--- src/rtl/ahb_pkg.sv ---
// Shared AHB-Lite encodings, RV32I load/store funct3 codes and the LSU state type.
package ahb_pkg;

  localparam logic [1:0] HTRANS_IDLE   = 2'b00;
  localparam logic [1:0] HTRANS_NONSEQ = 2'b10;

  localparam logic [2:0] HSIZE_BYTE    = 3'b000;
  localparam logic [2:0] HSIZE_HALF    = 3'b001;
  localparam logic [2:0] HSIZE_WORD    = 3'b010;
  localparam logic [2:0] HBURST_SINGLE = 3'b000;

  localparam logic [2:0] F3_B  = 3'b000;
  localparam logic [2:0] F3_H  = 3'b001;
  localparam logic [2:0] F3_W  = 3'b010;
  localparam logic [2:0] F3_BU = 3'b100;
  localparam logic [2:0] F3_HU = 3'b101;

  typedef enum logic [1:0] {IDLE, ADDR, DATA, RESP} lsu_state_t;

  // Transfer size is carried in the low two funct3 bits for both loads and stores.
  function automatic logic [2:0] hsize_of(input logic [2:0] funct3);
    return {1'b0, funct3[1:0]};
  endfunction

endpackage

--- src/rtl/lsu_lane_align.sv ---
// Combinational byte-lane handling: request legality, store-data replication,
// and load-lane extraction with sign/zero extension.
module lsu_lane_align
  import ahb_pkg::*;
(
  input  logic        req_we,
  input  logic [2:0]  req_funct3,
  input  logic [1:0]  req_addr_lo,
  input  logic [31:0] req_wdata,
  output logic        illegal,
  output logic [31:0] st_data,
  input  logic [2:0]  ld_funct3,
  input  logic [1:0]  ld_addr_lo,
  input  logic [31:0] rdata,
  output logic [31:0] ld_data
);

  logic [7:0]  ld_byte;
  logic [15:0] ld_half;

  always_comb begin
    illegal = 1'b0;
    if (req_we) begin
      if (req_funct3 > F3_W) illegal = 1'b1;
    end else if (req_funct3 == 3'b011 || req_funct3 == 3'b110 || req_funct3 == 3'b111) begin
      illegal = 1'b1;
    end
    if (req_funct3[1:0] == 2'b01 && req_addr_lo[0]) illegal = 1'b1;
    if (req_funct3[1:0] == 2'b10 && req_addr_lo != 2'b00) illegal = 1'b1;
  end

  always_comb begin
    case (req_funct3[1:0])
      2'b00:   st_data = {4{req_wdata[7:0]}};
      2'b01:   st_data = {2{req_wdata[15:0]}};
      default: st_data = req_wdata;
    endcase
  end

  always_comb begin
    case (ld_addr_lo)
      2'b00:   ld_byte = rdata[7:0];
      2'b01:   ld_byte = rdata[15:8];
      2'b10:   ld_byte = rdata[23:16];
      default: ld_byte = rdata[31:24];
    endcase
    ld_half = ld_addr_lo[1] ? rdata[31:16] : rdata[15:0];
    case (ld_funct3[1:0])
      2'b00:   ld_data = ld_funct3[2] ? {24'h0, ld_byte} : {{24{ld_byte[7]}}, ld_byte};
      2'b01:   ld_data = ld_funct3[2] ? {16'h0, ld_half} : {{16{ld_half[15]}}, ld_half};
      default: ld_data = rdata;
    endcase
  end

endmodule

--- src/rtl/lsu_ahb_master.sv ---
// Load/store unit: one request -> one single AHB-Lite transfer, load writeback to x1..x31.
//   state | meaning
//   IDLE  | ready for a request; illegal requests skip the bus
//   ADDR  | NONSEQ address phase, held until HREADY
//   DATA  | data phase: waits, two-cycle ERROR, or completion
//   RESP  | one-cycle retire: done/err/misaligned and reg_write pulse
module lsu_ahb_master
  import ahb_pkg::*;
#(
  parameter int ADDR_W = 32,
  parameter int DATA_W = 32
) (
  input  logic              clk,
  input  logic              reset,
  input  logic              req_valid,
  output logic              req_ready,
  input  logic              req_we,
  input  logic [2:0]        req_funct3,
  input  logic [ADDR_W-1:0] req_addr,
  input  logic [DATA_W-1:0] req_wdata,
  input  logic [4:0]        req_rd,
  output logic [ADDR_W-1:0] HADDR,
  output logic [1:0]        HTRANS,
  output logic              HWRITE,
  output logic [2:0]        HSIZE,
  output logic [2:0]        HBURST,
  output logic [DATA_W-1:0] HWDATA,
  input  logic [DATA_W-1:0] HRDATA,
  input  logic              HREADY,
  input  logic              HRESP,
  output logic              done,
  output logic              err,
  output logic              misaligned,
  output logic              reg_write,
  output logic [4:0]        rd_sel,
  output logic [DATA_W-1:0] wb_data
);

  lsu_state_t        state;
  logic              we_q;
  logic [2:0]        f3_q;
  logic [1:0]        addr_lo_q;
  logic [4:0]        rd_q;
  logic [DATA_W-1:0] st_data_q;
  logic              err_pend;

  logic              illegal;
  logic [DATA_W-1:0] st_data;
  logic [DATA_W-1:0] ld_data;

  lsu_lane_align u_align (
    .req_we      (req_we),
    .req_funct3  (req_funct3),
    .req_addr_lo (req_addr[1:0]),
    .req_wdata   (req_wdata),
    .illegal     (illegal),
    .st_data     (st_data),
    .ld_funct3   (f3_q),
    .ld_addr_lo  (addr_lo_q),
    .rdata       (HRDATA),
    .ld_data     (ld_data)
  );

  assign req_ready = (state == IDLE);
  assign HBURST    = HBURST_SINGLE;

  always_ff @(posedge clk or posedge reset) begin
    if (reset) begin
      state      <= IDLE;
      we_q       <= 1'b0;
      f3_q       <= 3'b000;
      addr_lo_q  <= 2'b00;
      rd_q       <= 5'd0;
      st_data_q  <= '0;
      err_pend   <= 1'b0;
      HADDR      <= '0;
      HTRANS     <= HTRANS_IDLE;
      HWRITE     <= 1'b0;
      HSIZE      <= HSIZE_BYTE;
      HWDATA     <= '0;
      done       <= 1'b0;
      err        <= 1'b0;
      misaligned <= 1'b0;
      reg_write  <= 1'b0;
      rd_sel     <= 5'd0;
      wb_data    <= '0;
    end else begin
      case (state)
        IDLE: begin
          done       <= 1'b0;
          err        <= 1'b0;
          misaligned <= 1'b0;
          reg_write  <= 1'b0;
          if (req_valid) begin
            we_q      <= req_we;
            f3_q      <= req_funct3;
            addr_lo_q <= req_addr[1:0];
            rd_q      <= req_rd;
            st_data_q <= st_data;
            err_pend  <= 1'b0;
            if (illegal) begin
              // Rejected without touching the bus; retires on the next cycle.
              state      <= RESP;
              done       <= 1'b1;
              err        <= 1'b1;
              misaligned <= 1'b1;
            end else begin
              state  <= ADDR;
              HTRANS <= HTRANS_NONSEQ;
              HADDR  <= req_addr;
              HWRITE <= req_we;
              HSIZE  <= hsize_of(req_funct3);
            end
          end
        end
        ADDR: begin
          if (HREADY) begin
            state  <= DATA;
            HTRANS <= HTRANS_IDLE;
            if (we_q) HWDATA <= st_data_q;
          end
        end
        DATA: begin
          if (HREADY) begin
            state    <= RESP;
            done     <= 1'b1;
            HWDATA   <= '0;
            err_pend <= 1'b0;
            if (HRESP || err_pend) begin
              err <= 1'b1;
            end else if (!we_q && rd_q != 5'd0) begin
              reg_write <= 1'b1;
              rd_sel    <= rd_q;
              wb_data   <= ld_data;
            end
          end else if (HRESP) begin
            err_pend <= 1'b1;
          end
        end
        RESP: begin
          state      <= IDLE;
          done       <= 1'b0;
          err        <= 1'b0;
          misaligned <= 1'b0;
          reg_write  <= 1'b0;
        end
        default: state <= IDLE;
      endcase
    end
  end

endmodule

--- config.mk ---
export PLATFORM = asap7
export DESIGN_NAME = lsu_ahb_master
export DESIGN_NICKNAME = d
export VERILOG_FILES = /design/src/rtl/ahb_pkg.sv /design/src/rtl/lsu_lane_align.sv /design/src/rtl/lsu_ahb_master.sv
export SDC_FILE = /design/constraint.sdc
export NUM_CORES = 1
export LEC_CHECK = 0
export BUFFER_PORTS_ARGS = -buffer_cell BUFx3_ASAP7_75t_R
export CORE_ASPECT_RATIO = 1.1
export CORE_MARGIN = 1
export CORE_UTILIZATION = 40
export CORNER = BC
export CTS_BUF_LIST = BUFx2_ASAP7_75t_R
export CTS_CLUSTER_DIAMETER = 50
export DETAILED_ROUTE_END_ITERATION = 10
export GPL_TIMING_DRIVEN = 1
export REMOVE_ABC_BUFFERS = 1
export SLEW_MARGIN = 10
export SYNTH_ARGS = -nofsm -noshare
export SYNTH_HDL_FRONTEND = slang
export SYNTH_HIERARCHICAL = 1
export SYNTH_MINIMUM_KEEP_SIZE = 0
export SYNTH_SLANG_ARGS = --single-unit
--- constraint.sdc ---
# times in ps, capacitances in fF
create_clock -name clk -period 560 [get_ports clk]
set_input_delay 28 -clock clk [delete_from_list [all_inputs] [get_ports clk]]
set_output_delay 28 -clock clk [all_outputs]
set_load 5 [all_outputs]
--- asap7_excerpts/config.mk ---
# Excerpt of asap7/config.mk
# The design's config.mk overrides what is set with ?=.
export DONT_USE_CELLS          = *x1p*_ASAP7* *xp*_ASAP7*
export DONT_USE_CELLS          += SDF* ICG*
export IO_PLACER_H             ?= M4
export IO_PLACER_V             ?= M5
export MIN_ROUTING_LAYER       ?= M2
export MIN_CLK_ROUTING_LAYER   ?= M4
export MAX_ROUTING_LAYER       ?= M7
--- asap7_excerpts/tech.lef ---
# Excerpt of asap7/lef/asap7_tech_1x_201209.lef
LAYER M1
  TYPE ROUTING ;
  DIRECTION VERTICAL ;
  PITCH 0.036 ;
  WIDTH 0.018 ;
END M1
LAYER M2
  TYPE ROUTING ;
  DIRECTION HORIZONTAL ;
  WIDTH 0.018 ;
  PITCH 0.045 0.036 ;
END M2
LAYER M3
  TYPE ROUTING ;
  DIRECTION VERTICAL ;
  PITCH 0.036 ;
  WIDTH 0.018 ;
END M3
LAYER M4
  TYPE ROUTING ;
  DIRECTION HORIZONTAL ;
  PITCH 0.048 ;
  WIDTH 0.024 ;
END M4
LAYER M5
  TYPE ROUTING ;
  DIRECTION VERTICAL ;
  PITCH 0.048 ;
  WIDTH 0.024 ;
END M5
LAYER M6
  TYPE ROUTING ;
  DIRECTION HORIZONTAL ;
  PITCH 0.064 ;
  WIDTH 0.032 ;
END M6
LAYER M7
  TYPE ROUTING ;
  DIRECTION VERTICAL ;
  PITCH 0.064 ;
  WIDTH 0.032 ;
  TYPE ROUTING ;
  DIRECTION VERTICAL ;
END M7
# Excerpt of asap7/lef/asap7sc7p5t_28_R_1x_220121a.lef
SITE asap7sc7p5t
  CLASS CORE ;
  SIZE 0.054 BY 0.270 ;
END asap7sc7p5t
--- asap7_excerpts/setRC.tcl ---
# Excerpt of asap7/setRC.tcl
# Resistance in kohm and capacitance in fF, per um of wire. Final timing uses extracted values instead.
set_layer_rc -layer M2 -resistance 4.62311E-02 -capacitance 1.84542E-01
set_layer_rc -layer M3 -resistance 3.63251E-02 -capacitance 1.53955E-01
set_layer_rc -layer M4 -resistance 2.03083E-02 -capacitance 1.89434E-01
set_layer_rc -layer M5 -resistance 1.93005E-02 -capacitance 1.71593E-01
set_layer_rc -layer M6 -resistance 1.18619E-02 -capacitance 1.76146E-01
set_layer_rc -layer M7 -resistance 1.25311E-02 -capacitance 1.47030E-01
set_wire_rc -signal -resistance 3.23151E-02 -capacitance 1.73323E-01
set_wire_rc -clock -resistance 5.13971E-02 -capacitance 1.44549E-01
--- asap7_excerpts/cells.lib ---
/* Excerpt of the cell library that the flow read, with its values unchanged. It holds, for a
   selection of cell families, the type with the most instances after synthesis of run 1. Some cells
   of the worst setup path after synthesis of run 1 are included. Some of that path's arcs have
   their delay table, with only the index points near the path's slews and loads. Where several
   tables fit an arc's edges, the slowest sets its delay; tables that set no delay on this path are
   left out. Further tables are examples, with their first few index points only. Units and nominal
   conditions, the same in each file, are given once. Other cells, attributes and tables are
   omitted. */
/* asap7/lib/NLDM/asap7sc7p5t_AO_RVT_FF_nldm_211120.lib.gz */
library (asap7sc7p5t_AO_RVT_FF_nldm_211120) {
  delay_model : table_lookup;
  capacitive_load_unit (1,ff);
  leakage_power_unit : "1pW";
  time_unit : "1ps";
  voltage_unit : "1V";
  nom_temperature : 0;
  nom_voltage : 0.77;
  operating_conditions (PVT_0P77V_0C) {
    process : 1;
    temperature : 0;
    voltage : 0.77;
  }
  lu_table_template (delay_template_7x7_x1) {
    variable_1 : input_net_transition;
    variable_2 : total_output_net_capacitance;
  }
  cell (AO21x1_ASAP7_75t_R) {
    area : 0.08748;
    leakage_power () {
      value : 82.0151;
    }
    pin (Y) {
      direction : output;
      function : "(A1 * A2) + (B)";
      timing () {
        related_pin : "A1";
        timing_sense : positive_unate;
        timing_type : combinational;
        cell_fall (delay_template_7x7_x1) {
          index_1 ("10, 20");
          index_2 ("0.72, 1.44");
          values ( \
            "15.7496, 17.9323", \
            "18.6259, 20.8265" \
          );
        }
      }
    }
    pin (A1) {
      direction : input;
      capacitance : 0.620008;
    }
    pin (A2) {
      direction : input;
      capacitance : 0.634173;
    }
    pin (B) {
      direction : input;
      capacitance : 0.634463;
    }
  }
  cell (AO222x2_ASAP7_75t_R) {
    area : 0.17496;
    pin (Y) {
      direction : output;
      function : "(A1 * A2) + (B1 * B2) + (C1 * C2)";
      timing () {
        related_pin : "B1";
        timing_sense : positive_unate;
        timing_type : combinational;
        when : "(A1 * !A2 * B2 * C1 * !C2)";
        cell_fall (delay_template_7x7_x1) {
          index_1 ("5, 10");
          index_2 ("1.44, 2.88");
          values ( \
            "29.5443, 32.6247", \
            "30.5994, 33.7023" \
          );
        }
      }
    }
    pin (A1) {
      direction : input;
      capacitance : 0.612009;
    }
    pin (A2) {
      direction : input;
      capacitance : 0.577875;
    }
    pin (B1) {
      direction : input;
      capacitance : 0.608173;
    }
    pin (B2) {
      direction : input;
      capacitance : 0.561761;
    }
    pin (C1) {
      direction : input;
      capacitance : 0.652363;
    }
    pin (C2) {
      direction : input;
      capacitance : 0.609353;
    }
  }
}
/* asap7/lib/NLDM/asap7sc7p5t_INVBUF_RVT_FF_nldm_220122.lib.gz */
library (asap7sc7p5t_INVBUF_RVT_FF_nldm_211120) {
  lu_table_template (delay_template_7x7_x1) {
    variable_1 : input_net_transition;
    variable_2 : total_output_net_capacitance;
  }
  cell (BUFx6f_ASAP7_75t_R) {
    area : 0.1458;
    pin (Y) {
      direction : output;
      function : "A";
      timing () {
        related_pin : "A";
        timing_sense : positive_unate;
        timing_type : combinational;
        cell_fall (delay_template_7x7_x1) {
          index_1 ("5, 10, 20");
          index_2 ("2.88, 5.76, 11.52, 23.04");
          values ( \
            "11.6621, 13.293, 16.0337, 20.8956", \
            "13.3651, 14.9841, 17.745, 22.5971", \
            "16.4406, 18.0847, 20.795, 25.6444" \
          );
        }
      }
    }
    pin (A) {
      direction : input;
      capacitance : 1.33316;
    }
  }
  cell (INVx1_ASAP7_75t_R) {
    area : 0.04374;
    leakage_power () {
      value : 32.6162;
    }
    pin (Y) {
      direction : output;
      function : "!A";
      timing () {
        related_pin : "A";
        timing_sense : negative_unate;
        timing_type : combinational;
        cell_fall (delay_template_7x7_x1) {
          index_1 ("5, 10");
          index_2 ("2.88, 5.76");
          values ( \
            "9.72935, 16.3992", \
            "11.3697, 17.9746" \
          );
        }
      }
    }
    pin (A) {
      direction : input;
      capacitance : 0.683716;
    }
  }
}
/* asap7/lib/NLDM/asap7sc7p5t_OA_RVT_FF_nldm_211120.lib.gz */
library (asap7sc7p5t_OA_RVT_FF_nldm_211120) {
  lu_table_template (delay_template_7x7_x1) {
    variable_1 : input_net_transition;
    variable_2 : total_output_net_capacitance;
  }
  cell (OA21x2_ASAP7_75t_R) {
    area : 0.10206;
    leakage_power () {
      value : 118.393;
    }
    pin (Y) {
      direction : output;
      function : "(A1 * B) + (A2 * B)";
      timing () {
        related_pin : "B";
        timing_sense : positive_unate;
        timing_type : combinational;
        when : "(A1 * A2)";
        cell_fall (delay_template_7x7_x1) {
          index_1 ("5, 10, 20");
          index_2 ("1.44, 2.88, 5.76");
          values ( \
            "12.4677, 14.5516, 18.2006", \
            "14.1352, 16.1933, 19.8461", \
            "17.1927, 19.2881, 22.9558" \
          );
        }
      }
    }
    pin (A1) {
      direction : input;
      capacitance : 0.618357;
    }
    pin (A2) {
      direction : input;
      capacitance : 0.64849;
    }
    pin (B) {
      direction : input;
      capacitance : 0.636321;
    }
  }
}
/* asap7/lib/NLDM/asap7sc7p5t_SIMPLE_RVT_FF_nldm_211120.lib.gz */
library (asap7sc7p5t_SIMPLE_RVT_FF_nldm_250407) {
  lu_table_template (delay_template_7x7) {
    variable_1 : input_net_transition;
    variable_2 : total_output_net_capacitance;
  }
  cell (NAND2x1_ASAP7_75t_R) {
    area : 0.08748;
    cell_leakage_power : 73.0228;
    leakage_power () {
      value : 73.0228;
    }
    pin (Y) {
      direction : output;
      function : "(!A) + (!B)";
    }
    pin (A) {
      direction : input;
      capacitance : 1.07898;
    }
    pin (B) {
      direction : input;
      capacitance : 1.08055;
    }
  }
  cell (OR3x1_ASAP7_75t_R) {
    area : 0.08748;
    pin (Y) {
      direction : output;
      function : "(A) + (B) + (C)";
      timing () {
        related_pin : "A";
        timing_sense : positive_unate;
        timing_type : combinational;
        cell_fall (delay_template_7x7) {
          index_1 ("5, 10, 20");
          index_2 ("0.72, 1.44");
          values ( \
            "17.9991, 20.5635", \
            "19.2306, 21.7854", \
            "22.079, 24.6317" \
          );
        }
      }
    }
    pin (A) {
      direction : input;
      capacitance : 0.653695;
    }
    pin (B) {
      direction : input;
      capacitance : 0.613187;
    }
    pin (C) {
      direction : input;
      capacitance : 0.646268;
    }
  }
}
/* asap7/lib/NLDM/asap7sc7p5t_SEQ_RVT_FF_nldm_220123.lib */
library (asap7sc7p5t_SEQ_RVT_FF_nldm_220123) {
  lu_table_template (delay_template_7x7) {
    variable_1 : input_net_transition;
    variable_2 : total_output_net_capacitance;
  }
  power_lut_template (passive_power_template_7x1) {
    variable_1 : input_transition_time;
  }
  cell (DFFASRHQNx1_ASAP7_75t_R) {
    area : 0.37908;
    leakage_power () {
      value : 190.671;
    }
    pin (QN) {
      direction : output;
      function : "IQN";
      timing () {
        related_pin : "CLK";
        timing_sense : non_unate;
        timing_type : rising_edge;
        cell_fall (delay_template_7x7) {
          index_1 ("5, 10");
          index_2 ("0.72, 1.44, 2.88");
          values ( \
            "36.5224, 40.4407, 46.7566", \
            "38.0546, 41.9779, 48.2945" \
          );
        }
      }
    }
    pin (CLK) {
      direction : input;
      capacitance : 0.503152;
      internal_power () {
        when : "(!D * !RESETN * !SETN * !QN)";
        rise_power (passive_power_template_7x1) {
          index_1 ("5, 10");
          values ( \
            "0.3345, 0.32966" \
          );
        }
      }
    }
    pin (D) {
      direction : input;
      capacitance : 0.623429;
    }
    pin (RESETN) {
      direction : input;
      capacitance : 0.802909;
    }
    pin (SETN) {
      direction : input;
      capacitance : 1.16446;
    }
    ff (IQN,IQNN) {
      clear : "!SETN";
      clocked_on : "CLK";
      next_state : "!D";
      preset : "!RESETN";
    }
  }
}
Use of the excerpt's cells after synthesis of run 1
Cells by type: DFFASRHQNx1 (number 155, area 58.757 µm²); OA21x2 (number 148, area 15.105 µm²); INVx1 (number 125, area 5.468 µm²); NAND2x1 (number 82, area 7.173 µm²); AO21x1 (number 74, area 6.474 µm²); OR3x1 (number 34, area 2.974 µm²); AO222x2 (number 14, area 2.449 µm²); BUFx6f (number 8, area 1.166 µm²); other types (22) (number 164, area 16.096 µm²); total (number 804, area 115.663 µm²).

Worst setup path after synthesis of run 1, arc by arc
OpenSTA, ideal clock, no wires.

Path type: flip-flop to flip-flop. Launch clock arrival: 0.0 ps.

Arc by arc: DFFASRHQNx1 (arc CLK -> QN, edges rise -> fall, input slew 0.0 ps, fanout 2, load 1.73 fF, cell delay 40.2 ps); INVx1 (arc A -> Y, edges fall -> rise, input slew 20.6 ps, fanout 1, load 1.33 fF, cell delay 11.2 ps); BUFx6f (arc A -> Y, edges rise -> rise, input slew 13.5 ps, fanout 10, load 6.21 fF, cell delay 15.6 ps); INVx1 (arc A -> Y, edges rise -> fall, input slew 9.7 ps, fanout 4, load 2.92 fF, cell delay 11.4 ps); AO21x1 (arc A1 -> Y, edges fall -> fall, input slew 16.2 ps, fanout 2, load 1.24 fF, cell delay 19.1 ps); AO22x2 (arc B1 -> Y, edges fall -> fall, input slew 9.7 ps, fanout 7, load 4.95 fF, cell delay 25.7 ps); BUFx6f (arc A -> Y, edges fall -> fall, input slew 16.8 ps, fanout 10, load 6.13 fF, cell delay 17.3 ps); AO222x2 (arc B1 -> Y, edges fall -> fall, input slew 8.9 ps, fanout 1, load 0.65 fF, cell delay 28.7 ps); OR3x1 (arc A -> Y, edges fall -> fall, input slew 9.3 ps, fanout 1, load 0.63 fF, cell delay 18.7 ps); OA21x2 (arc B -> Y, edges fall -> fall, input slew 8.2 ps, fanout 1, load 0.62 fF, cell delay 12.4 ps).

Data arrival time: 200.2 ps. Data required time: 554.7 ps. Setup slack: 354.5 ps.

==> flow_summary.json, run 1 <==
{
  "initial_core_util_pct": 40.8,
  "wl_m4_um": 251,
  "hold_viol_final": 0,
  "synth_top_area_cell": "DFFASRHQNx1",
  "synth.area.top_cells": "DFFASRHQNx1 (51%), OA21x2 (13%), NAND2x1 (6.2%)",
  "synth_seq_cells": 155,
  "synth_area_sq_um": 116,
  "dr.pass1.iters": 4,
  "cts_max_level": 4,
  "clkTransAtPathRegs_ps": 32,
  "diodes": 0,
  "crit_type": "flop to flop",
  "wl_um": 2810,
  "cp_max_fo": 87,
  "io_pins": 225,
  "cellLeakagePower_nw": 77.8,
  "path_cells": "NAND3x2 -> BUFx6f -> OR2x2 -> BUFx3 -> OA21x2 -> BUFx2",
  "maxCapViolCount": 0,
  "layout-drive-gt1-share_pct": 48.5,
  "cts_num_sinks": 155,
  "cts-root-buf": "BUFx2",
  "tns_ps": 0,
  "synth_comb_area_leader": "compound AO/OA/AOI/OAI gates",
  "final_cell_mix": "BUFx3 (223), BUFx2 (197), DFFASRHQNx1 (155), TIEHIx1 (155), OA21x2 (148)",
  "slowest_stage": "DFFASRHQNx1",
  "yosysTopAreaCellShare_pct": 50.8,
  "area_growth_pct": 35.8,
  "numPortBuffers": 219,
  "ant_nets": 0,
  "yosys.area_share.simple_pct": 12.8,
  "fmax_mhz": 2530,
  "ir_worst_vdd_mv": 5.21,
  "ctsResizeCount": 0,
  "cts_tree": "done",
  "fin_skew_ps": 5.66,
  "gr-total-overflow": 0,
  "min_path_type": "primary input to flop",
  "coreArea_sq_um": 283,
  "die_w_um": 18.2,
  "rsz0062_at_grt": "no",
  "worst_setup_path_end_kind": "flop",
  "wl_m3_um": 1360,
  "period_needed_ps": 395,
  "cts_made_buffers": 17,
  "multi_input_area_sq_um": 45.7,
  "yosysSeqAreaShare_pct": 50.8,
  "die_area_sq_um": 361,
  "p_per_area_nw_per_um2": 15200,
  "wl_m2_um": 1090,
  "totalPowerFinal_w": 0.00238,
  "slew_headroom_pct": 28.4,
  "ys_types": 30,
  "grt_pass1_wl_um": 4390,
  "synth_compound_area_share_pct": 26.4,
  "viasPerCell": 6.24,
  "worst_pin_slew_ps": 229,
  "post-dp-hpwl_um": 1880,
  "status": "finished clean",
  "clockBufferDepth": 2,
  "yosys_warnings": 33,
  "fillers": 1566,
  "grt_pass1_vias": 8703,
  "die_h_um": 19.8,
  "grt_max_degree": 92,
  "fin_crit_sh_pct": 70.5,
  "synthAdderAreaFrac_pct": 0,
  "syn_avg_cell_area_sq_um": 0.144,
  "critPathLaunchType": "flop",
  "finalSetupViolCount": 0,
  "nets": 1430,
  "grt_usage_pct": 9.44,
  "gp_congestion": 0.535,
  "critical_path_arrival_ps": 443,
  "via_count": 9116,
  "slew_viol_final": 0,
  "synthXorXnorAreaFrac_pct": 0.139,
  "rows": 65,
  "cp.required_ps": 608,
  "drc": 0,
  "drtIter0Drc": 146,
  "finish.utilization_pct": 55.4,
  "clk_latency_ps": 61,
  "final_common_cell": "BUFx3",
  "slowest_delay_ps": 90,
  "register_area_sq_um": 58.8,
  "wl_per_cell_um": 1.92,
  "syn_inst": 804
}
-- layer usage --
layer	up-vias	part of all wire (%)	GRT usage (%)
M1	3512	-	-
M2	5003	39	22.3
M3	494	49	18.7
M4	107	8.9	2.81
M5	0	3.4	2.53
M6	0	0	0
M7	-	0	0
-- cells by family (layout without fill, tap and decap cells) --
family	Yosys count	count (layout)
compound gates	283	283
buf+inv	195	564
simple gates	168	168
other cells	2	160
flops	155	155
xor+xnor	1	1
-- sequential cells by signal, summed over array words and instances, names as in the netlist, 2 cells and up --
register and cells:
addr_lo_q 2, HADDR 32, f3_q 3, HSIZE 2
wb_data 32, rd_sel 5, st_data_q 32, state 2
HWDATA 32, rd_q 5
-- where the power goes --
part	leakage [nW]	internal (W)	switching, W
Combinational	58.0	0.000659	0.000652
Clock	1.46	0.0000559	0.000159
Sequential	18.4	0.000702	0.000152
Total	77.8	0.00142	0.000963
-- cell type report --
class / count / area share (%)
Multi-Input combinational cell: 452 / 29.1
Tie cell: 160 / 4.46
Clock inverter: 12 / 0.743
Timing Repair Buffer: 407 / 21.5
Inverter: 127 / 3.57
Clock buffer: 18 / 0.836
Tap cell: 130 / 2.41
Sequential cell: 155 / 37.4
-- worst paths after layout --
path	startpoint	to	slack [ps]	depth (start not counted)
max	state[0]$_DFFE_PP0P_	HADDR[24]$_DFFE_PP0P_	165	6
min	req_wdata[1]	st_data_q[17]$_DFFE_PP0P_	6	4
max reg2reg	state[0]$_DFFE_PP0P_	HADDR[24]$_DFFE_PP0P_	165	6
min reg2reg	st_data_q[15]$_DFFE_PP0P_	HWDATA[15]$_DFFE_PP0P_	36	1
max in group asynchronous	reset	rd_sel[1]$_DFFE_PP0P_	404	9
min in group asynchronous	reset	HADDR[9]$_DFFE_PP0P_	8	6
-- Yosys cell counts --
cell type / count
AND2x2: 35
AND3x1: 3
AND5x1: 1
AO21x1: 74
AO222x2: 14
AO22x1: 2
AO22x2: 1
AO32x1: 4
AOI21x1: 6
BUFx2: 50
BUFx3: 9
BUFx4f: 1
BUFx6f: 8
DFFASRHQNx1: 155
INVx1: 125
INVx2: 2
NAND2x1: 82
NAND3x1: 1
NOR2x1: 5
OA211x2: 1
OA21x2: 148
OAI21x1: 1
OAI22x1: 32
OR2x2: 4
OR3x1: 34
OR4x1: 2
OR5x1: 1
TIEHIx1: 1
TIELOx1: 1
XOR2x2: 1
-- worst max-delay path: cells and delay by family, from the launching register on --
| family | cells | cell delay [ps] |
|---|---|---|
| AND/OR/NAND/NOR | 2 | 107 |
| AO/OA/AOI/OAI | 1 | 24 |
| buffers and inverters | 3 | 90 |
| flip-flops | 1 | 90 |
-- per-stage QoR --
| step | hold WS, ps | std cells | area, sq um | setup slack [ps] |
|---|---|---|---|---|
| 2_1_floorplan | 32.9 | 894 | 117 | 73.2 |
| 3_3_place_gp | 38.8 | 1249 | 141 | 213 |
| 3_5_place_dp | 38.7 | 1250 | 141 | 212 |
| 4_1_cts | 0.130 | 1447 | 156 | 200 |
| 5_1_grt | 0.107 | 1461 | 157 | 158 |
| 6_report | 6.31 | 1461 | 157 | 165 |
-- timing repair --
| action | in CTS | in global routing |
|---|---|---|
| endpoints found under the hold margin | 90 | 59 |
| setup buffers | 0 | 0 |
| hold buffers | 167 | 12 |
| setup endpoints to repair | 0 | 0 |
Note: power is estimated with default switching activity, not from simulation.
==> inputs of run 2 (changes only) <==
--- a/config.mk
+++ b/config.mk
@@ -5,6 +5,7 @@
 export SDC_FILE = /design/constraint.sdc
 export NUM_CORES = 1
 export LEC_CHECK = 0
+export ABC_AREA = 1
 export BUFFER_PORTS_ARGS = -buffer_cell BUFx3_ASAP7_75t_R
 export CORE_ASPECT_RATIO = 1.1
 export CORE_MARGIN = 1
==> constraint.sdc (replaced) <==
# times in ps, capacitances in fF
create_clock -name clk -period 385 [get_ports clk]
set_input_delay 19.25 -clock clk [delete_from_list [all_inputs] [get_ports clk]]
set_output_delay 19.25 -clock clk [all_outputs]
set_load 5 [all_outputs]
==> run 2 against run 1 <==
Sequential power up 32%. Clock power up 71%. Cell area up 12%. Global-route usage up 0.26 points. Sequential share of layout area down 4.1 points. Synthesized cell count up 9.3%. Setup slack worse by 60 ps. Critical path type unchanged. Largest cell class unchanged.
==> flow_summary.json, run 2 <==
{
  "slew_headroom_pct": 31.2,
  "rr_endpoint": "wb_data[0]$_DFFE_PP0P_",
  "cp_max_fo": 14,
  "diodes": 0,
  "synth_seq_cells": 155,
  "ys_types": 34,
  "clk_latency_ps": 65,
  "coreArea_sq_um": 307,
  "io_pins": 225,
  "hold_viol_final": 0,
  "die_w_um": 18.8,
  "ant_nets": 0,
  "ir_worst_vdd_mv": 5.60,
  "min_path_type": "primary input to flop",
  "die_area_sq_um": 384,
  "dr.pass1.iters": 4,
  "rsz0062_at_grt": "no",
  "grt_usage_pct": 9.70,
  "cts_max_level": 4,
  "yosys-top-cells-count": "DFFASRHQNx1 (155), INVx1 (139), AO21x1 (109), NAND2x1 (96), OAI21x1 (65)",
  "crit_end": "wb_data[0]$_DFFE_PP0P_",
  "r2r_cells": 10,
  "cp.required_ps": 436,
  "r2r_setup_slack_ps": 105,
  "critPathLaunchType": "flop",
  "synth_top_area_cell": "DFFASRHQNx1",
  "rows": 68,
  "yosys_warnings": 33,
  "cts-root-buf": "BUFx2",
  "fmax_mhz": 3570,
  "yosysMostFrequentCell": "DFFASRHQNx1",
  "syn_inst": 879,
  "grt_pass1_vias": 9864,
  "worst_setup_path_end_kind": "flop",
  "p_per_area_nw_per_um2": 20300,
  "fillers": 1666,
  "clkTransAtPathRegs_ps": 37,
  "drc": 0,
  "die_h_um": 20.5,
  "finalSetupViolCount": 0,
  "period_needed_ps": 280,
  "fin_crit_sh_pct": 72.7,
  "cts_made_buffers": 17,
  "post-dp-hpwl_um": 2010,
  "r2r_start": "addr_lo_q[1]$_DFFE_PP0P_",
  "synth_area_sq_um": 124,
  "grt_max_degree": 84,
  "numPortBuffers": 219,
  "register_area_sq_um": 58.8,
  "crit_start": "addr_lo_q[1]$_DFFE_PP0P_",
  "wl_per_cell_um": 1.81,
  "grt_pass1_wl_um": 4760,
  "final_common_cell": "BUFx2",
  "clockBufferDepth": 2,
  "initial_core_util_pct": 40.3,
  "cts_tree": "done",
  "wl_um": 3060,
  "slew_viol_final": 0,
  "viasPerCell": 6.09,
  "crit_type": "flop to flop",
  "nets": 1648,
  "cellLeakagePower_nw": 83.8,
  "syn_avg_cell_area_sq_um": 0.141,
  "gp_congestion": 0.557,
  "wl_m2_um": 1110,
  "fin_skew_ps": 7.04,
  "cts_num_sinks": 155,
  "via_count": 10300,
  "holdWs_ps": 5.68,
  "ys_async_sr_fraction_pct": 100,
  "finish.utilization_pct": 57.4,
  "drtIter0Drc": 168,
  "synth.area.top_cells": "DFFASRHQNx1 (47%), AO21x1 (7.7%), NAND2x1 (6.8%)",
  "final_cell_mix": "BUFx2 (340), BUFx3 (224), DFFASRHQNx1 (155), TIEHIx1 (155), INVx1 (138)",
  "critical_path_arrival_ps": 330,
  "status": "finished clean",
  "gr-total-overflow": 0,
  "layout-drive-gt1-share_pct": 40.9,
  "min_from": "HRDATA[16]",
  "wl_m4_um": 265,
  "area_growth_pct": 42.3,
  "maxCapViolCount": 0,
  "multi_input_area_sq_um": 52.7,
  "wl_m3_um": 1550,
  "yosysSeqAreaShare_pct": 47.4,
  "post-cts-setup-buffers": 0,
  "worst_pin_slew_ps": 220,
  "yosysTopAreaCellShare_pct": 47.4,
  "synth_ff_type": "DFFASRHQNx1"
}
[run 2: cell types whose count changed after synthesis, moves of 13 or more]
cell | previous run | this run
OA21x2 | 148 | 9
OAI21x1 | 1 | 65
AO21x1 | 74 | 109
AND3x1 | 3 | 35
NOR2x1 | 5 | 62
INVx1 | 125 | 139
NAND3x1 | 1 | 39
BUFx2 | 50 | 37
NAND2x1 | 82 | 96
AO222x2 | 14 | 0
OR3x1 | 34 | 0
[run 2: what timing repair did]
| item | CTS | global route |
|---|---|---|
| hold buffers | 274 | 49 |
| resized for setup | 0 | 0 |
| endpoints found under the hold margin | 174 | 83 |
[run 2: per-stage QoR]
step	TNS, ps	std cells	setup WS (ps)	instance area (sq um)	power [W]
floorplan	-16147	970	-182	125	0.00263
global placement	0	1332	109	149	0.00307
detailed placement	0	1332	104	149	0.00308
CTS	0	1638	107	173	0.00358
global route	0	1687	95.5	176	0.00371
finish	0	1687	105	176	0.00358
[run 2: area by class of cell]
cell class | instances | area share, %
Sequential cell | 155 | 33.3
Clock inverter | 15 | 1.47
Tie cell | 160 | 3.97
Timing Repair Buffer | 549 | 24.6
Inverter | 148 | 3.79
Tap cell | 136 | 2.25
Multi-Input combinational cell | 507 | 29.9
Clock buffer | 17 | 0.703
[run 2: metal layers]
metal  global-route usage (%)  part of all wire [%]
M2                       21.5                    36
M3                       20.1                    51
M4                       2.97                   8.7
M5                       2.90                   4.2
M6                          0                     0
M7                          0                     0
[run 2: how the worst min path moves through the flow]
stage,endpoint,cells past startpoint
3_3_place_gp,HTRANS[1]$_DFFE_PP0P_,2
6_report,wb_data[16]$_DFFE_PP0P_,7
4_1_cts,f3_q[1]$_DFFE_PP0P_,2
3_5_place_dp,HADDR[23]$_DFFE_PP0P_,2
2_1_floorplan,HTRANS[1]$_DFFE_PP0P_,1
5_1_grt,wb_data[16]$_DFFE_PP0P_,7
[run 2: kinds of logic (layout without fill, tap and decap cells)]
logic type / after synthesis / count (layout) / share of synthesized area [%]
AO/OA/AOI/OAI: 241 / 241 / 21.1
buffers and inverters: 215 / 729 / 10.2
flip-flops: 155 / 155 / 47.4
AND/OR/NAND/NOR: 266 / 266 / 21.3
other: 2 / 160 / 0.0706
[run 2: where the power goes]
group / switching [W] / internal (W) / total (W)
sequential: 0.000179 / 0.000948 / 0.00113
combinational: 0.00126 / 0.000835 / 0.00209
clock: 0.000268 / 0.0000981 / 0.000367
[run 2: worst max-delay path, cell delays in order, from the launching register on]
cell	delay, ps
DFFASRHQNx1	50
INVx1	40
INVx2	20
AO21x1	44
AO21x1	39
AOI21x1	11
BUFx2	16
NAND2x1	7
BUFx2	15
NAND3x1	8
NAND2x1	12
==> inputs of run 3 (changes only) <==
--- a/config.mk
+++ b/config.mk
@@ -5,7 +5,7 @@
 export SDC_FILE = /design/constraint.sdc
 export NUM_CORES = 1
 export LEC_CHECK = 0
-export ABC_AREA = 1
+export ABC_AREA = 0
 export BUFFER_PORTS_ARGS = -buffer_cell BUFx3_ASAP7_75t_R
 export CORE_ASPECT_RATIO = 1.1
 export CORE_MARGIN = 1
==> constraint.sdc (replaced) <==
# times in ps, capacitances in fF
create_clock -name clk -period 290 [get_ports clk]
set_input_delay 14.5 -clock clk [delete_from_list [all_inputs] [get_ports clk]]
set_output_delay 14.5 -clock clk [all_outputs]
set_load 5 [all_outputs]
==> run 3 against run 2 <==
Sequential share of layout area grew 2.2 points. Clock skew shrank 2.2 ps. Routed wire length shrank 5.6%. Utilization grew 1.1 points. Die area shrank 6.0%. Maximum frequency grew 5.7%. Non-clock buffer count shrank 22. Critical endpoint is now wb_data[4]$_DFFE_PP0P_.
==> flow_summary.json, run 3 (same netlist as run 1, synthesis figures left out) <==
{
  "status": "finished clean",
  "via_count": 9663,
  "finish.utilization_pct": 58.4,
  "io_pins": 225,
  "sequentialPowerShare_pct": 34.8,
  "grt_pass1_vias": 9045,
  "cts_made_buffers": 17,
  "rsz0062_at_grt": "no",
  "sw_frac_of_total_pct": 40.1,
  "worst_setup_path_end_kind": "flop",
  "cts_num_sinks": 155,
  "tns_ps": 0,
  "slew_viol_final": 0,
  "power_switching_w": 0.00187,
  "grt_max_degree": 87,
  "grt_pass1_wl_um": 4490,
  "die_h_um": 19.8,
  "cp_max_fo": 13,
  "drc": 0,
  "area_growth_pct": 43.2,
  "maxCapViolCount": 0,
  "grt_usage_pct": 9.69,
  "final_common_cell": "BUFx2",
  "clockBufferDepth": 2,
  "setup_ws_ps": 25.4,
  "nets": 1550,
  "cp.required_ps": 349,
  "slew_headroom_pct": 44.2,
  "critical_path_arrival_ps": 323,
  "intPower_w": 0.00280,
  "drtIter0Drc": 205,
  "post-dp-hpwl_um": 1930,
  "cts-root-buf": "BUFx2",
  "r2r_setup_slack_ps": 25,
  "die_area_sq_um": 361,
  "fin_crit_sh_pct": 91.2,
  "min_path_type": "primary input to async pin",
  "wl_um": 2890,
  "ant_nets": 0,
  "dp_slack_ps": 32.8,
  "numPortBuffers": 219,
  "fin_skew_ps": 4.84,
  "clk_latency_ps": 61,
  "diodes": 0,
  "gr-total-overflow": 0,
  "r2r_start": "addr_lo_q[1]$_DFFE_PP0P_",
  "clock_power_share_pct": 8.9,
  "dr.pass1.iters": 4,
  "clkTransAtPathRegs_ps": 33,
  "wl_per_cell_um": 1.82,
  "cts_max_level": 4,
  "rows": 65,
  "die_w_um": 18.2,
  "crit_type": "flop to flop",
  "initial_core_util_pct": 40.8,
  "finalSetupViolCount": 0,
  "hold_viol_final": 0,
  "p_per_area_nw_per_um2": 28200,
  "rr_endpoint": "wb_data[4]$_DFFE_PP0P_",
  "r2r_cells": 8,
  "final_cell_mix": "BUFx2 (309), BUFx3 (228), DFFASRHQNx1 (155), TIEHIx1 (155), OA21x2 (148)",
  "critPathLaunchType": "flop",
  "cellLeakagePower_nw": 83.9,
  "worst_pin_slew_ps": 179,
  "fmax_mhz": 3780,
  "viasPerCell": 6.11,
  "p_comb_share_pct": 56.3,
  "period_needed_ps": 265,
  "coreArea_sq_um": 283,
  "gp_congestion": 0.539,
  "cts_tree": "done",
  "ir_worst_vdd_mv": 10.2,
  "ctsResizeCount": 0,
  "layout-drive-gt1-share_pct": 52.8
}
run 3: cell types whose count changed in the layout (fill, tap and decap cells not counted), moves of 14 or more:
cell / change
INVx1: -14
NAND3x1: -39
BUFx2: -31
OA21x2: +139
AO21x1: -35
AO222x2: +14
OAI21x1: -64
NOR2x1: -56
NAND2x1: -14
OR3x1: +34
AND3x1: -31
run 3: worst max-delay path: stages (launching register included):
cell and delay [ps]:
DFFASRHQNx1 48, INVx1 25, INVx1 42, NOR2x1 39
OA21x2 29, AO222x2 32, BUFx2 14, OR3x1 19
OA21x2 13
run 3: how the worst max path moves through the flow:
stage	from	to	slack [ps]	depth (start not counted)
5_1_grt	addr_lo_q[1]$_DFFE_PP0P_	wb_data[1]$_DFFE_PP0P_	15	8
6_report	addr_lo_q[1]$_DFFE_PP0P_	wb_data[4]$_DFFE_PP0P_	25	8
4_1_cts	addr_lo_q[1]$_DFFE_PP0P_	wb_data[6]$_DFFE_PP0P_	29	8
3_5_place_dp	addr_lo_q[1]$_DFFE_PP0P_	wb_data[12]$_DFFE_PP0P_	33	7
2_1_floorplan	state[0]$_DFFE_PP0P_	HTRANS[1]$_DFFE_PP0P_	-197	4
3_3_place_gp	addr_lo_q[1]$_DFFE_PP0P_	wb_data[12]$_DFFE_PP0P_	36	7
run 3: per-layer routing:
metal / global-route usage (%) / wire length [um] / up-vias
M6: 0 / 0 / 0
M2: 21.6 / 1050 / 5217
M1: - / - / 3753
M7: 0 / 0 / -
M4: 3.27 / 302 / 116
M5: 2.82 / 112 / 0
M3: 19.8 / 1420 / 577
run 3: repair_timing:
action / 4_1_cts / 5_1_grt
setup buffers: 0 / 0
hold buffers: 259 / 30
hold endpoints to repair: 155 / 43
run 3: power groups by stage:
stage          registers [W]  logic (W)  clock network [W]
2_1_floorplan        0.00165    0.00177                  0
3_3_place_gp         0.00165    0.00238                  0
3_5_place_dp         0.00165    0.00239                  0
4_1_cts              0.00163    0.00262           0.000420
5_1_grt              0.00165    0.00273           0.000443
6_report             0.00163    0.00263           0.000413
run 3: cell type report:
class	instances	area, sq um
tie	160	7.00
timing repair buffer	527	42.5
clock buffer	20	1.46
fill	1534	118
clock inverter	11	0.875
sequential	155	58.8
tap	130	3.79
inverter	127	5.61
multi-input combinational	452	45.7
run 3: stage by stage:
stage,cell area (sq um),hold WS [ps],power [W],cells
floorplan,117,19.4,0.00342,894
detailed placement,142,30.1,0.00404,1262
global placement,142,30.0,0.00403,1262
finish,166,4.10,0.00467,1582
CTS,163,-3.60,0.00467,1552
global route,166,0.0507,0.00483,1582
